==> config.mk <==
export PLATFORM = asap7
export DESIGN_NAME = lsu_flat
export DESIGN_NICKNAME = d
export VERILOG_FILES = /design/src/rtl/lsu_pkg.sv /design/src/rtl/lsu_if.sv /design/src/rtl/lsu_align.sv /design/src/rtl/lsu.sv /design/src/flat_wrapper.sv
export SDC_FILE = /design/constraint.sdc
export NUM_CORES = 1
export LEC_CHECK = 0
export ABC_AREA = 1
export BUFFER_PORTS_ARGS = -buffer_cell BUFx2_ASAP7_75t_R
export CAP_MARGIN = 5
export CORE_MARGIN = 1
export CORE_UTILIZATION = 58
export CORNER = BC
export DETAILED_ROUTE_END_ITERATION = 12
export PLACE_DENSITY_LB_ADDON = 0.05
export SLEW_MARGIN = 20
export SYNTH_ARGS = -nofsm -noshare
export SYNTH_HDL_FRONTEND = slang
export SYNTH_SLANG_ARGS = --single-unit
==> constraint.sdc <==
# times in ps, capacitances in fF
create_clock -name clk_i -period 390 [get_ports clk_i]
set_input_delay 78 -clock clk_i [delete_from_list [all_inputs] [get_ports clk_i]]
set_output_delay 78 -clock clk_i [all_outputs]
set_load 10 [all_outputs]
==> src/rtl/lsu_pkg.sv <==
// rtl/lsu_pkg.sv - shared width codes, FSM states and access legality check for the lsu
package lsu_pkg;

    localparam logic [2:0] F3_B  = 3'b000;
    localparam logic [2:0] F3_H  = 3'b001;
    localparam logic [2:0] F3_W  = 3'b010;
    localparam logic [2:0] F3_BU = 3'b100;
    localparam logic [2:0] F3_HU = 3'b101;

    typedef enum logic [1:0] {
        IDLE = 2'd0,
        REQ  = 2'd1,
        WAIT = 2'd2,
        ERR  = 2'd3
    } lsu_state_e;

    // Unsigned widths only make sense for loads, so a store with funct3[2] set is illegal.
    function automatic logic access_illegal(input logic we, input logic [2:0] f3,
                                            input logic [1:0] off);
        logic bad;
        bad = 1'b0;
        case (f3)
            F3_B, F3_BU: bad = 1'b0;
            F3_H, F3_HU: bad = off[0];
            F3_W:        bad = (off != 2'b00);
            default:     bad = 1'b1;
        endcase
        if (we && f3[2]) bad = 1'b1;
        return bad;
    endfunction

endpackage

==> src/rtl/lsu_if.sv <==
// rtl/lsu_if.sv - data-memory req/gnt/rvalid bus between the lsu and data memory
interface lsu_if #(parameter int ADDR_W = 32);

    logic              dmem_req_o;
    logic              dmem_gnt_i;
    logic              dmem_we_o;
    logic [3:0]        dmem_be_o;
    logic [ADDR_W-1:0] dmem_addr_o;
    logic [31:0]       dmem_wdata_o;
    logic              dmem_rvalid_i;
    logic [31:0]       dmem_rdata_i;

    modport master (
        output dmem_req_o, dmem_we_o, dmem_be_o, dmem_addr_o, dmem_wdata_o,
        input  dmem_gnt_i, dmem_rvalid_i, dmem_rdata_i
    );

    modport slave (
        input  dmem_req_o, dmem_we_o, dmem_be_o, dmem_addr_o, dmem_wdata_o,
        output dmem_gnt_i, dmem_rvalid_i, dmem_rdata_i
    );

endinterface

==> src/rtl/lsu_align.sv <==
// rtl/lsu_align.sv - combinational byte-lane steering, load extension and legality decode
module lsu_align
    import lsu_pkg::*;
(
    input  logic        st_we,
    input  logic [2:0]  st_funct3,
    input  logic [1:0]  st_off,
    input  logic [31:0] st_wdata,
    output logic [3:0]  st_be,
    output logic [31:0] st_wdata_al,
    output logic        st_err,
    input  logic [2:0]  ld_funct3,
    input  logic [1:0]  ld_off,
    input  logic [31:0] ld_rdata,
    output logic [31:0] ld_data
);

    logic [31:0] shifted;

    // Replicating the operand across lanes lets the byte enables alone pick the target lane.
    always_comb begin
        st_be       = 4'b1111;
        st_wdata_al = st_wdata;
        case (st_funct3[1:0])
            2'b00: begin
                st_be       = 4'b0001 << st_off;
                st_wdata_al = {4{st_wdata[7:0]}};
            end
            2'b01: begin
                st_be       = 4'b0011 << st_off;
                st_wdata_al = {2{st_wdata[15:0]}};
            end
            default: begin
                st_be       = 4'b1111;
                st_wdata_al = st_wdata;
            end
        endcase
    end

    assign st_err  = access_illegal(st_we, st_funct3, st_off);
    assign shifted = ld_rdata >> {ld_off, 3'b000};

    always_comb begin
        ld_data = 32'h0;
        case (ld_funct3)
            F3_B:    ld_data = {{24{shifted[7]}}, shifted[7:0]};
            F3_H:    ld_data = {{16{shifted[15]}}, shifted[15:0]};
            F3_W:    ld_data = shifted;
            F3_BU:   ld_data = {24'h0, shifted[7:0]};
            F3_HU:   ld_data = {16'h0, shifted[15:0]};
            default: ld_data = 32'h0;
        endcase
    end

endmodule

==> src/rtl/lsu.sv <==
// rtl/lsu.sv - single-outstanding load/store unit driving the data-memory bus
module lsu
    import lsu_pkg::*;
#(
    parameter int ADDR_W = 32
) (
    input  logic              clk_i,
    input  logic              rst_ni,
    input  logic              lsu_valid_i,
    output logic              lsu_ready_o,
    input  logic              lsu_we_i,
    input  logic [2:0]        lsu_funct3_i,
    input  logic [ADDR_W-1:0] lsu_addr_i,
    input  logic [31:0]       lsu_wdata_i,
    output logic              lsu_done_o,
    output logic [31:0]       lsu_rdata_o,
    output logic              lsu_err_o,
    lsu_if.master             dmem
);

    lsu_state_e  state_q;
    logic [2:0]  funct3_q;
    logic [1:0]  off_q;
    logic [3:0]  be_n;
    logic [31:0] wdata_n;
    logic        acc_err;
    logic [31:0] ld_data;

    lsu_align u_align (
        .st_we       (lsu_we_i),
        .st_funct3   (lsu_funct3_i),
        .st_off      (lsu_addr_i[1:0]),
        .st_wdata    (lsu_wdata_i),
        .st_be       (be_n),
        .st_wdata_al (wdata_n),
        .st_err      (acc_err),
        .ld_funct3   (funct3_q),
        .ld_off      (off_q),
        .ld_rdata    (dmem.dmem_rdata_i),
        .ld_data     (ld_data)
    );

    assign lsu_ready_o = (state_q == IDLE);

    always_ff @(posedge clk_i or negedge rst_ni) begin
        if (!rst_ni) begin
            state_q           <= IDLE;
            funct3_q          <= 3'b000;
            off_q             <= 2'b00;
            lsu_done_o        <= 1'b0;
            lsu_err_o         <= 1'b0;
            lsu_rdata_o       <= 32'h0;
            dmem.dmem_req_o   <= 1'b0;
            dmem.dmem_we_o    <= 1'b0;
            dmem.dmem_be_o    <= 4'b0000;
            dmem.dmem_addr_o  <= '0;
            dmem.dmem_wdata_o <= 32'h0;
        end else begin
            lsu_done_o <= 1'b0;
            lsu_err_o  <= 1'b0;
            case (state_q)
                IDLE: begin
                    if (lsu_valid_i) begin
                        funct3_q <= lsu_funct3_i;
                        off_q    <= lsu_addr_i[1:0];
                        // Rejected accesses report in the ERR cycle itself, so flag them now.
                        if (acc_err) begin
                            state_q     <= ERR;
                            lsu_done_o  <= 1'b1;
                            lsu_err_o   <= 1'b1;
                            lsu_rdata_o <= 32'h0;
                        end else begin
                            state_q           <= REQ;
                            dmem.dmem_req_o   <= 1'b1;
                            dmem.dmem_we_o    <= lsu_we_i;
                            dmem.dmem_be_o    <= be_n;
                            dmem.dmem_addr_o  <= {lsu_addr_i[ADDR_W-1:2], 2'b00};
                            dmem.dmem_wdata_o <= wdata_n;
                        end
                    end
                end
                REQ: begin
                    if (dmem.dmem_gnt_i) begin
                        dmem.dmem_req_o <= 1'b0;
                        state_q         <= WAIT;
                    end
                end
                WAIT: begin
                    if (dmem.dmem_rvalid_i) begin
                        state_q     <= IDLE;
                        lsu_done_o  <= 1'b1;
                        lsu_rdata_o <= dmem.dmem_we_o ? 32'h0 : ld_data;
                    end
                end
                ERR:     state_q <= IDLE;
                default: state_q <= IDLE;
            endcase
        end
    end

endmodule

==> src/flat_wrapper.sv <==
// flat-port wrapper written by rule: the top's interface ports become plain ports
module lsu_flat import lsu_pkg::*;
#(
    parameter int ADDR_W = 32
)
  (clk_i, rst_ni, lsu_valid_i, lsu_ready_o, lsu_we_i, lsu_funct3_i, lsu_addr_i, lsu_wdata_i, lsu_done_o, lsu_rdata_o, lsu_err_o, dmem_dmem_req_o, dmem_dmem_we_o, dmem_dmem_be_o, dmem_dmem_addr_o, dmem_dmem_wdata_o, dmem_dmem_gnt_i, dmem_dmem_rvalid_i, dmem_dmem_rdata_i);
  lsu_if #(.ADDR_W(ADDR_W)) dmem_i ();
  input  logic clk_i;
  input  logic rst_ni;
  input  logic lsu_valid_i;
  output logic lsu_ready_o;
  input  logic lsu_we_i;
  input  logic [2:0] lsu_funct3_i;
  input  logic [ADDR_W-1:0] lsu_addr_i;
  input  logic [31:0] lsu_wdata_i;
  output logic lsu_done_o;
  output logic [31:0] lsu_rdata_o;
  output logic lsu_err_o;
  output wire logic [$bits(dmem_i.dmem_req_o)-1:0] dmem_dmem_req_o;
  output wire logic [$bits(dmem_i.dmem_we_o)-1:0] dmem_dmem_we_o;
  output wire logic [$bits(dmem_i.dmem_be_o)-1:0] dmem_dmem_be_o;
  output wire logic [$bits(dmem_i.dmem_addr_o)-1:0] dmem_dmem_addr_o;
  output wire logic [$bits(dmem_i.dmem_wdata_o)-1:0] dmem_dmem_wdata_o;
  input wire logic [$bits(dmem_i.dmem_gnt_i)-1:0] dmem_dmem_gnt_i;
  input wire logic [$bits(dmem_i.dmem_rvalid_i)-1:0] dmem_dmem_rvalid_i;
  input wire logic [$bits(dmem_i.dmem_rdata_i)-1:0] dmem_dmem_rdata_i;
  assign dmem_dmem_req_o = dmem_i.dmem_req_o;
  assign dmem_dmem_we_o = dmem_i.dmem_we_o;
  assign dmem_dmem_be_o = dmem_i.dmem_be_o;
  assign dmem_dmem_addr_o = dmem_i.dmem_addr_o;
  assign dmem_dmem_wdata_o = dmem_i.dmem_wdata_o;
  assign dmem_i.dmem_gnt_i = dmem_dmem_gnt_i;
  assign dmem_i.dmem_rvalid_i = dmem_dmem_rvalid_i;
  assign dmem_i.dmem_rdata_i = dmem_dmem_rdata_i;
  lsu #(.ADDR_W(ADDR_W)) u_core (.clk_i(clk_i), .rst_ni(rst_ni), .lsu_valid_i(lsu_valid_i), .lsu_ready_o(lsu_ready_o), .lsu_we_i(lsu_we_i), .lsu_funct3_i(lsu_funct3_i), .lsu_addr_i(lsu_addr_i), .lsu_wdata_i(lsu_wdata_i), .lsu_done_o(lsu_done_o), .lsu_rdata_o(lsu_rdata_o), .lsu_err_o(lsu_err_o), .dmem(dmem_i));
endmodule
==> metrics, run 1 <==
Final nets=between 1,000 and 1,500; most common cell after layout, fill and taps aside=BUFx2; Num CTS Buffers=9; adder-cell area share of the yosys netlist=0%; Buffers & Inverters on Critical Path=3; largest net degree at the start of global routing=between 50 and 60; most frequent cells in the layout=207 x BUFx2, 142 x INVx1, 118 x NAND2x1; grt total ovfl=0; M2 WL=~760 µm; status=finished clean; I/O pins=210; Setup Fix Bufs, Post-CTS=0; CP top delay family=buffers and inverters; RSZ-0062 raised after global routing=no; combinational family with the most area after synthesis=simple AND/OR/NAND/NOR gates; RD Place Congestion=between 0.5 and 0.6; Final Max Slew Viols=0; Critical Path RT=roughly 430 ps; fin crit share=about two thirds; crit path cell chain=BUFx2 > INVx4 > NAND2x2 > OAI21x1 > NOR2x1 > NAND2x2 > BUFx6f > OA21x2; FMAX=approximately 3800 MHz; Root Driver=BUFx4; sequential fraction of the synthesis area=between 40% and 50%; initial drt markers=170; worst setup margin=between 100 and 150 ps; clock period minus worst slack=264 ps; Synth cell types=26; core box area=163 µm²; Post-DRT Antenna Nets=0; Layout area overhead=23.4%; Post-DP HPWL=1560 µm; clk buf depth=2; relative slew slack=38.7%; CP max stage delay=about 37 ps; Die ar.=around 220 µm²; Data arrival, critical path=just over 300 ps; Final Skew=4.31 ps; R2R Path Start=u_core.off_q[0]; startpoint types=input pin; leading area contributor after synthesis=DFFASRHQNx1; Port-buffer cells=about 210; Clk Latency, worst-skew pair=about 50 ps; Hold Crit Class=in -> reg; Initial Util=around 59%; #FFs+latches synth=~110; Static Leak=~0.06 µW; Horiz. Die Dim=around 15 µm; DRC Markers=0; CTS HTree Levels=3; Pwr Total=2740 µW; Total Neg Setup Slack=0 ps; final setup vio count=0; Die H=14.9 µm; Yosys top cell area share=a little over two fifths; Area contributors post-synth=DFFASRHQNx1 43%, NAND2x1 11%, OA21x2 8.1%; Post-Synthesis Cells=around 730; DP Worst Slack=between 80 and 90 ps; placed cells=between 1,000 and 1,500; crit path launch=lsu_funct3_i[1]; wire per inst=about 1.8 µm; critical path type=in -> reg; layout cell share with drive strength beyond 1=around 34%; cell mode on critical path=NAND2x2; hold bufs inserted after CTS=0; cts repair resizes=0; critical-path maximum fanout=43; worst vdd ir=~5.4 mV; Simple-Gate Fraction of Synth Area=between 20 and 25%; # clock sinks=between 100 and 150; hold path start=lsu_addr_i[22]; drt first pass iters=4; CP Capture Type=flip-flop; n_diodes=0; clock transition at the registers of the reported paths=24 ps; M3 wire length=between 800 and 900 µm; DRT Wirelength=2020 µm; Hold Vio Cnt, Final=0; Synth Warn #=1; DR vias=~7,200; mapped cell area=between 90 and 100 µm²; num rows=47; DR vias/cell=~6.4; CTS tree=built; slew of the pin with the lowest slew margin=a little under 200 ps; gr usage total=between 10 and 15%; xor and xnor area share after synthesis=0%; vias in the first global route=approximately 6,600; first-pass GRT wire length=3200 µm; Final Instance Count excl. Fillers=about 1,100; Max Cap Viol=0; M4 wire len=roughly 250 µm; syn_area_per_cell=~0.13 µm²; CP max-delay cell=BUFx6f; cell area power density=roughly 23,000 mW/mm²; Compound-Gate Fraction of Synth Area=~22%
[cell type report]
class / instances / area [µm²]
Timing Repair Buffer: 219 / 16.5
Tie cell: 111 / 4.86
Fill cell: 950 / 44.1
Tap cell: 94 / 2.74
Multi-Input combinational cell: 433 / 44.9
Clock buffer: 12 / 1.44
Sequential cell: 109 / 41.3
Clock inverter: 4 / 0.875
Inverter: 144 / 6.36
[registers in the layout, indices dropped and copies added, names as in the netlist]
| name | flops |
|---|---|
| u_core.off_q | 2 |
| u_core.dmem.dmem_we_o | 1 |
| u_core.dmem.dmem_req_o | 1 |
| u_core.funct3_q | 3 |
| u_core.dmem.dmem_wdata_o | 32 |
| u_core.lsu_err_o | 1 |
| u_core.dmem.dmem_addr_o | 30 |
| u_core.state_q | 2 |
| u_core.dmem.dmem_be_o | 4 |
| u_core.lsu_done_o | 1 |
| u_core.lsu_rdata_o | 32 |
[cell usage after synthesis]
| cell | instances |
|---|---|
| INVx2 | 1 |
| BUFx2 | 29 |
| DFFASRHQNx1 | 109 |
| AOI211x1 | 1 |
| INVx1 | 142 |
| AOI22x1 | 7 |
| AND3x1 | 8 |
| TIELOx1 | 1 |
| BUFx6f | 3 |
| OA21x2 | 77 |
| NOR3x1 | 1 |
| INVx4 | 1 |
| OAI21x1 | 59 |
| TIEHIx1 | 1 |
| AND2x2 | 30 |
| AO221x1 | 8 |
| AO22x1 | 7 |
| NOR2x1 | 39 |
| BUFx3 | 14 |
| NAND2x1 | 118 |
| OA211x2 | 1 |
| AO21x1 | 23 |
| OR2x2 | 8 |
| AOI21x1 | 12 |
| NAND3x1 | 32 |
| NAND2x2 | 2 |
[path summary, 6_finish.rpt]
path                                                to  slack (ps)  depth (start not counted)
setup reg to reg                u_core.lsu_rdata_o[26]         135                          7
max in group asynchronous  u_core.dmem.dmem_addr_o[28]         249                          2
min in group asynchronous  u_core.dmem.dmem_addr_o[22]          53                          1
hold / removal             u_core.dmem.dmem_addr_o[22]          39                          2
setup / recovery           u_core.dmem.dmem_addr_o[21]         126                          8
hold reg to reg                 u_core.dmem.dmem_req_o          39                          1
[cell families (layout without fill, tap and decap cells)]
| group | after synthesis | in the layout |
|---|---|---|
| and+or+nand+nor | 238 | 238 |
| buffers and inverters | 190 | 379 |
| other | 2 | 111 |
| AOI/OAI and AO/OA | 195 | 195 |
| DFF | 109 | 109 |
[per-stage QoR]
stage	utilization [%]	hold slack, ps	cell area (µm²)
2_1_floorplan	-	37.1	101
3_3_place_gp	71.6	38.4	117
3_5_place_dp	71.6	38.3	117
4_1_cts	73.0	37.1	119
5_1_grt	73.0	34.4	119
6_report	73.0	38.6	119
[routing by layer]
layer	vias up	part of all wire [%]	track usage (%)
M3	528	43	18.7
M1	2756	-	-
M2	3770	38	27.4
M7	-	0	0
M5	2	7.0	5.58
M6	0	0	0
M4	129	12	3.38
[power breakdown]
| group | leakage, µW | internal, µW | switching (µW) | total (µW) |
|---|---|---|---|---|
| logic | 0.0461 | 575 | 1160 | 1740 |
| clock network | 0.00151 | 100 | 151 | 251 |
| registers | 0.0126 | 633 | 125 | 758 |
(Power assumes the default switching activity.)
==> run 2, diff against run 1 <==
- CORE_UTILIZATION: 58 -> 54
- clock period: 390 -> 270 ps (I/O delays scaled with it)
==> run 2 against run 1 <==
Effect of this change: worst hold slack got worse by 25 ps; non-clock buffer count rose by 11; critical endpoint is now lsu_ready_o; count of clock-buffer cells in the layout fell by 1.
==> metrics, run 2 (same netlist as run 1, synthesis figures left out) <==
status=finished clean; crit path cell chain=AND2x2 > BUFx2; hold bufs inserted after CTS=0 (unchanged); DR vias/cell=6.19 (-2.9%); CP Capture Point=lsu_ready_o; M3 wire length=934 µm (+7.9%); CP max-delay cell=DFFASRHQNx1; DR vias=7,066 (-1.7%); CTS tree=built; DRC Markers=0 (unchanged); FMAX=around 4600 MHz; Max Cap Viol=0 (unchanged); Clk Latency, worst-skew pair=51 ps (about the same); # clock sinks=109 (unchanged); Largest regs=u_core.dmem.dmem_wdata_o: 32 flops, u_core.lsu_rdata_o: 32 flops, u_core.dmem.dmem_addr_o: 30 flops; CP max stage delay=57 ps (+20 ps); RSZ-0062 raised after global routing=no; Reg2Reg Setup Slack=57 ps (-78 ps); cell area power density=33,100 mW/mm² (+43%); Hold Vio Cnt, Final=0 (unchanged); Initial Util=54.9% (-4.3 points); DRT Wirelength=1990 µm (-1.4%); Port-buffer cells=207 (unchanged); cell count of the worst reg-to-reg path=6 (-1); crit path launch=u_core.state_q[1]; Critical Path RT=216 ps (-211 ps); Final Max Slew Viols=0 (unchanged); layout cell share with drive strength beyond 1=35.1% (+0.69 points); core box area=176 µm² (+7.8%); fin crit share=approximately four fifths; n_diodes=0 (unchanged); clock period minus worst slack=between 200 and 250 ps; R2R Path End=u_core.lsu_rdata_o[18]; slew of the pin with the lowest slew margin=125 ps (-71.6 ps); drt first pass iters=4 (unchanged); Post-DP HPWL=1570 µm (+0.91%); first-pass GRT wire length=3190 µm (-0.38%); worst hold path depth=2 (unchanged); clk buf depth=2 (unchanged); Layout area overhead=24.7%; Final nets=1,143 (+0.97%); I/O pins=210 (unchanged); Final Skew=4.40 ps (+0.0931 ps); worst hold slack=14.1 ps (-24.5 ps); Layout fillers=1,041 (+9.6%); clock transition at the registers of the reported paths=25 ps (about the same); Sequential Area=41.3 µm² (unchanged); CTS HTree Levels=3 (unchanged); Die ar.=236 µm² (+6.4%); wire per inst=1.75 µm (-2.7%); startpoint types=flip-flop; Hold Crit Class=in -> reg; RD Place Congestion=0.563 (-4.8%); gr usage total=10.6% (-0.45 points); Setup Fix Bufs, Post-CTS=0 (unchanged); critical-path maximum fanout=5 (-88%); CP Capture Type=output port; worst vdd ir=7.38 mV (+36%); final setup vio count=0 (unchanged); M2 WL=720 µm (-5.6%); M4 wire len=220 µm (-12%); Num CTS Buffers=9 (unchanged); most frequent cells in the layout=207 x BUFx2, 142 x INVx1, 118 x NAND2x1; Total Neg Setup Slack=0 ps (unchanged); Post-DRT Antenna Nets=0 (unchanged); R2R Path Start=u_core.off_q[0]; critical path type=reg -> out; grt total ovfl=0 (unchanged); Die H=15.4 µm (+3.1%); most common cell after layout, fill and taps aside=BUFx2; relative slew slack=61.1% (+22 points); footprint of the multi-input gates=44.9 µm² (unchanged); Data arrival, critical path=164 ps (-138 ps); largest net degree at the start of global routing=45 (-17%); initial drt markers=216 (+27%); cts repair resizes=0 (unchanged); Root Driver=BUFx4; Static Leak=0.0611 µW (+1.5%); num rows=49 (+4.3%); vias in the first global route=6,803 (+2.4%); Horiz. Die Dim=15.4 µm (+3.1%)
[run 2: cell count changes in the layout (fill, tap and decap cells not counted), sizes merged]
cell / before / now
CKINVDC: 2 / 3
BUF: 231 / 241
[run 2: worst max-delay path: cells and delay by family, from the launching register on]
| kind | cells | cell delay (ps) |
|---|---|---|
| simple gates | 1 | 28 |
| flops | 1 | 57 |
| buf+inv | 1 | 27 |
[run 2: metrics by stage]
stage          std cells  utilization (%)  setup slack [ps]  instance area [µm²]  total power, µW
2_1_floorplan        843                -              63.8                  101             3210
3_3_place_gp        1125             67.0              37.4                  118             3630
3_5_place_dp        1125             67.0              34.3                  118             3640
4_1_cts             1141             68.4              49.8                  120             3990
5_1_grt             1141             68.4              44.8                  120             4110
6_report            1141             68.4              51.8                  120             3980
[run 2: worst min-delay path by stage]
stage | slack (ps) | to | from
final | 14 | u_core.dmem.dmem_addr_o[23] | lsu_addr_i[23]
after detailed placement | 39 | u_core.dmem.dmem_req_o | u_core.dmem.dmem_req_o
after global placement | 39 | u_core.dmem.dmem_req_o | u_core.dmem.dmem_req_o
after global routing | 11 | u_core.dmem.dmem_addr_o[23] | lsu_addr_i[23]
after floorplan | 37 | u_core.dmem.dmem_req_o | u_core.dmem.dmem_req_o
after CTS | 12 | u_core.dmem.dmem_addr_o[5] | lsu_addr_i[5]
[run 2: metal layers]
layer	vias to the layer above	share of wire [%]	track usage, %
M4	129	11	3.83
M7	-	0	0
M6	0	0	0
M5	0	5.8	4.16
M3	412	47	19.8
M1	2778	-	-
M2	3747	36	24.6
[run 2: area by class of cell]
cell class	instances	share of cell area, %
repair buffers	230	14.6
clock inverters	5	0.958
clock buffers	11	1.10
inverters	144	5.29
tie cells	111	4.04
well taps	98	2.38
multi-input cells	433	37.3
flip-flops and latches	109	34.4
[run 2: power by group]
part / internal [µW] / leakage [µW] / switching (µW)
combinational: 845 / 0.0470 / 1670
sequential: 914 / 0.0126 / 187
clock: 140 / 0.00153 / 225
total: 1900 / 0.0611 / 2080
==> run 3, diff against run 2 <==
- CORE_UTILIZATION: 54 -> 49
- clock period: 270 -> 200 ps (I/O delays scaled with it)
==> run 3 against run 2 <==
Effect of this change: setup slack worse by 43 ps; design area up 4.8%; sequential power up 34%; die area up 8.8%; first-iteration DRC count down 31%; core utilization down 3.0 points; via count up 4.1%; wire length up 6.7%; sequential share of layout area down 1.6 points; non-clock buffer count up 61; critical path depth up 1; global-route usage down 0.40 points; highest routed layer unchanged.
==> metrics, run 3 (same netlist as run 1, synthesis figures left out) <==
status=finished clean; grt total ovfl=0 (unchanged); final setup vio count=0 (unchanged); Pwr Total=5510 µW (+38%); most common cell after layout, fill and taps aside=BUFx2; Die ar.=257 µm² (+8.8%); Root Driver=BUFx4; Static Leak=0.0665 µW (+8.8%); Num CTS Buffers=9 (unchanged); clock period minus worst slack=around 190 ps; Horiz. Die Dim=16.0 µm (+4.3%); core box area=193 µm² (+9.6%); Data arrival, critical path=151 ps (-13 ps); relative slew slack=77.9% (+17 points); Final nets=1,204 (+5.3%); CTS tree=built; critical-path maximum fanout=4 (-1); clk buf depth=2 (unchanged); Final Skew=4.81 ps (+0.409 ps); Clk Latency, worst-skew pair=52 ps (about the same); fin crit share=~95%; Layout fillers=1,155 (+11%); RD Place Congestion=0.572 (+1.6%); largest net degree at the start of global routing=41 (-8.9%); wire per inst=1.76 µm (+0.93%); DRC Markers=0 (unchanged); # clock sinks=109 (unchanged); clock transition at the registers of the reported paths=26 ps (about the same); switching power=2860 µW (+38%); vias in the first global route=7,066 (+3.9%); cell area power density=43,700 mW/mm² (+32%); FMAX=5240 MHz; CTS HTree Levels=3 (unchanged); initial drt markers=148 (-31%); CP Capture Type=output port; Reg2Reg Setup Slack=10 ps (-47 ps); Final Max Slew Viols=0 (unchanged); Post-DRT Antenna Nets=0 (unchanged); gr usage total=10.2% (-0.40 points); most frequent cells in the layout=243 x BUFx2, 142 x INVx1, 118 x NAND2x1; DR vias/cell=6.10 (-1.5%); Post-DP HPWL=1680 µm (+6.9%); clock power share=8.4% (-0.8 points); I/O pins=210 (unchanged); startpoint types=flip-flop; Power Internal=2640 µW (+39%); n_diodes=0 (unchanged); DRT Wirelength=2130 µm (+6.7%); critical path type=reg -> out; drt first pass iters=4 (unchanged); Largest regs=u_core.dmem.dmem_wdata_o: 32 flops, u_core.lsu_rdata_o: 32 flops, u_core.dmem.dmem_addr_o: 30 flops; footprint of the multi-input gates=45.0 µm² (+0.16%); Sw Ratio=52.0% (-0.22 points); first-pass GRT wire length=3440 µm (+7.9%); num rows=51 (+4.1%); RSZ-0062 raised after global routing=no; Initial Util=50.1% (-4.8 points); layout cell share with drive strength beyond 1=38.8% (+3.7 points); Critical Path RT=160 ps (-56 ps); DR vias=7,355 (+4.1%); Hold Vio Cnt, Final=0 (unchanged); Seq pwr share=26.7% (-1.0 points); Sequential Area=41.3 µm² (unchanged); Total Neg Setup Slack=0 ps (unchanged); slew of the pin with the lowest slew margin=70.7 ps (-53.9 ps); Port-buffer cells=207 (unchanged); worst vdd ir=10.2 mV (+38%); Die H=16.0 µm (+4.3%); combinational share of power=64.9% (+1.8 points); Hold Crit Class=in -> reg; Layout area overhead=30.7%; Max Cap Viol=0 (unchanged)
-- run 3: worst paths after layout --
check | to | startpoint | depth (start not counted)
max reg2reg | u_core.lsu_rdata_o[28] | u_core.state_q[1] | 7
min | u_core.dmem.dmem_wdata_o[6] | lsu_wdata_i[6] | 2
min reg2reg | u_core.dmem.dmem_req_o | u_core.dmem.dmem_req_o | 1
max in group asynchronous | u_core.lsu_rdata_o[1] | rst_ni | 4
min in group asynchronous | u_core.dmem.dmem_addr_o[20] | rst_ni | 3
max | lsu_ready_o | u_core.state_q[1] | 3
-- run 3: metrics by stage --
step / instances / setup slack (ps) / instance area, µm² / util [%] / hold slack, ps
2_1_floorplan: 843 / 6.53 / 101 / - / 23.1
3_3_place_gp: 1150 / 5.35 / 121 / 62.6 / 38.6
3_5_place_dp: 1150 / 3.44 / 121 / 62.6 / 38.3
4_1_cts: 1198 / 4.61 / 125 / 65.1 / 0.413
5_1_grt: 1206 / 2.29 / 126 / 65.5 / -0.0129
6_report: 1206 / 9.26 / 126 / 65.5 / 2.86
-- run 3: critical path, cell delays in order, from the launching register on --
cell         delay, ps
DFFASRHQNx1         46
BUFx3               19
AND2x4              17
BUFx12f             15
-- run 3: layout make-up --
cell class | count | area share, %
tie cells | 111 | 3.85
clock buffers | 9 | 0.729
inverters | 144 | 5.04
well taps | 102 | 2.36
multi-input cells | 433 | 35.7
repair buffers | 291 | 18.5
clock inverters | 7 | 1.09
flip-flops and latches | 109 | 32.8
-- run 3: routing by layer --
metal	vias to the layer above	track usage [%]	wire [µm]	part of all wire, %
M1	2900	-	-	-
M3	434	19.2	980	46
M6	0	0	0	0
M2	3896	24.2	843	40
M5	0	3.89	122	5.7
M4	125	2.90	178	8.4
M7	-	0	0	0
-- run 3: what timing repair did --
| item | CTS | global route |
|---|---|---|
| hold buffers | 32 | 5 |
| endpoints found under the hold margin | 44 | 6 |
| resized for setup | 4 | 2 |
| setup buffers | 0 | 3 |
| setup endpoints to repair | 1 | 19 |
| pin swaps | 0 | 0 |
-- run 3: power by group through the flow --
stage / combinational (µW) / clock [µW] / sequential (µW)
finish: 3570 / 460 / 1470
global route: 3710 / 488 / 1490
CTS: 3560 / 469 / 1470
detailed placement: 3520 / 0 / 1490
global placement: 3500 / 0 / 1490
floorplan: 2880 / 0 / 1460
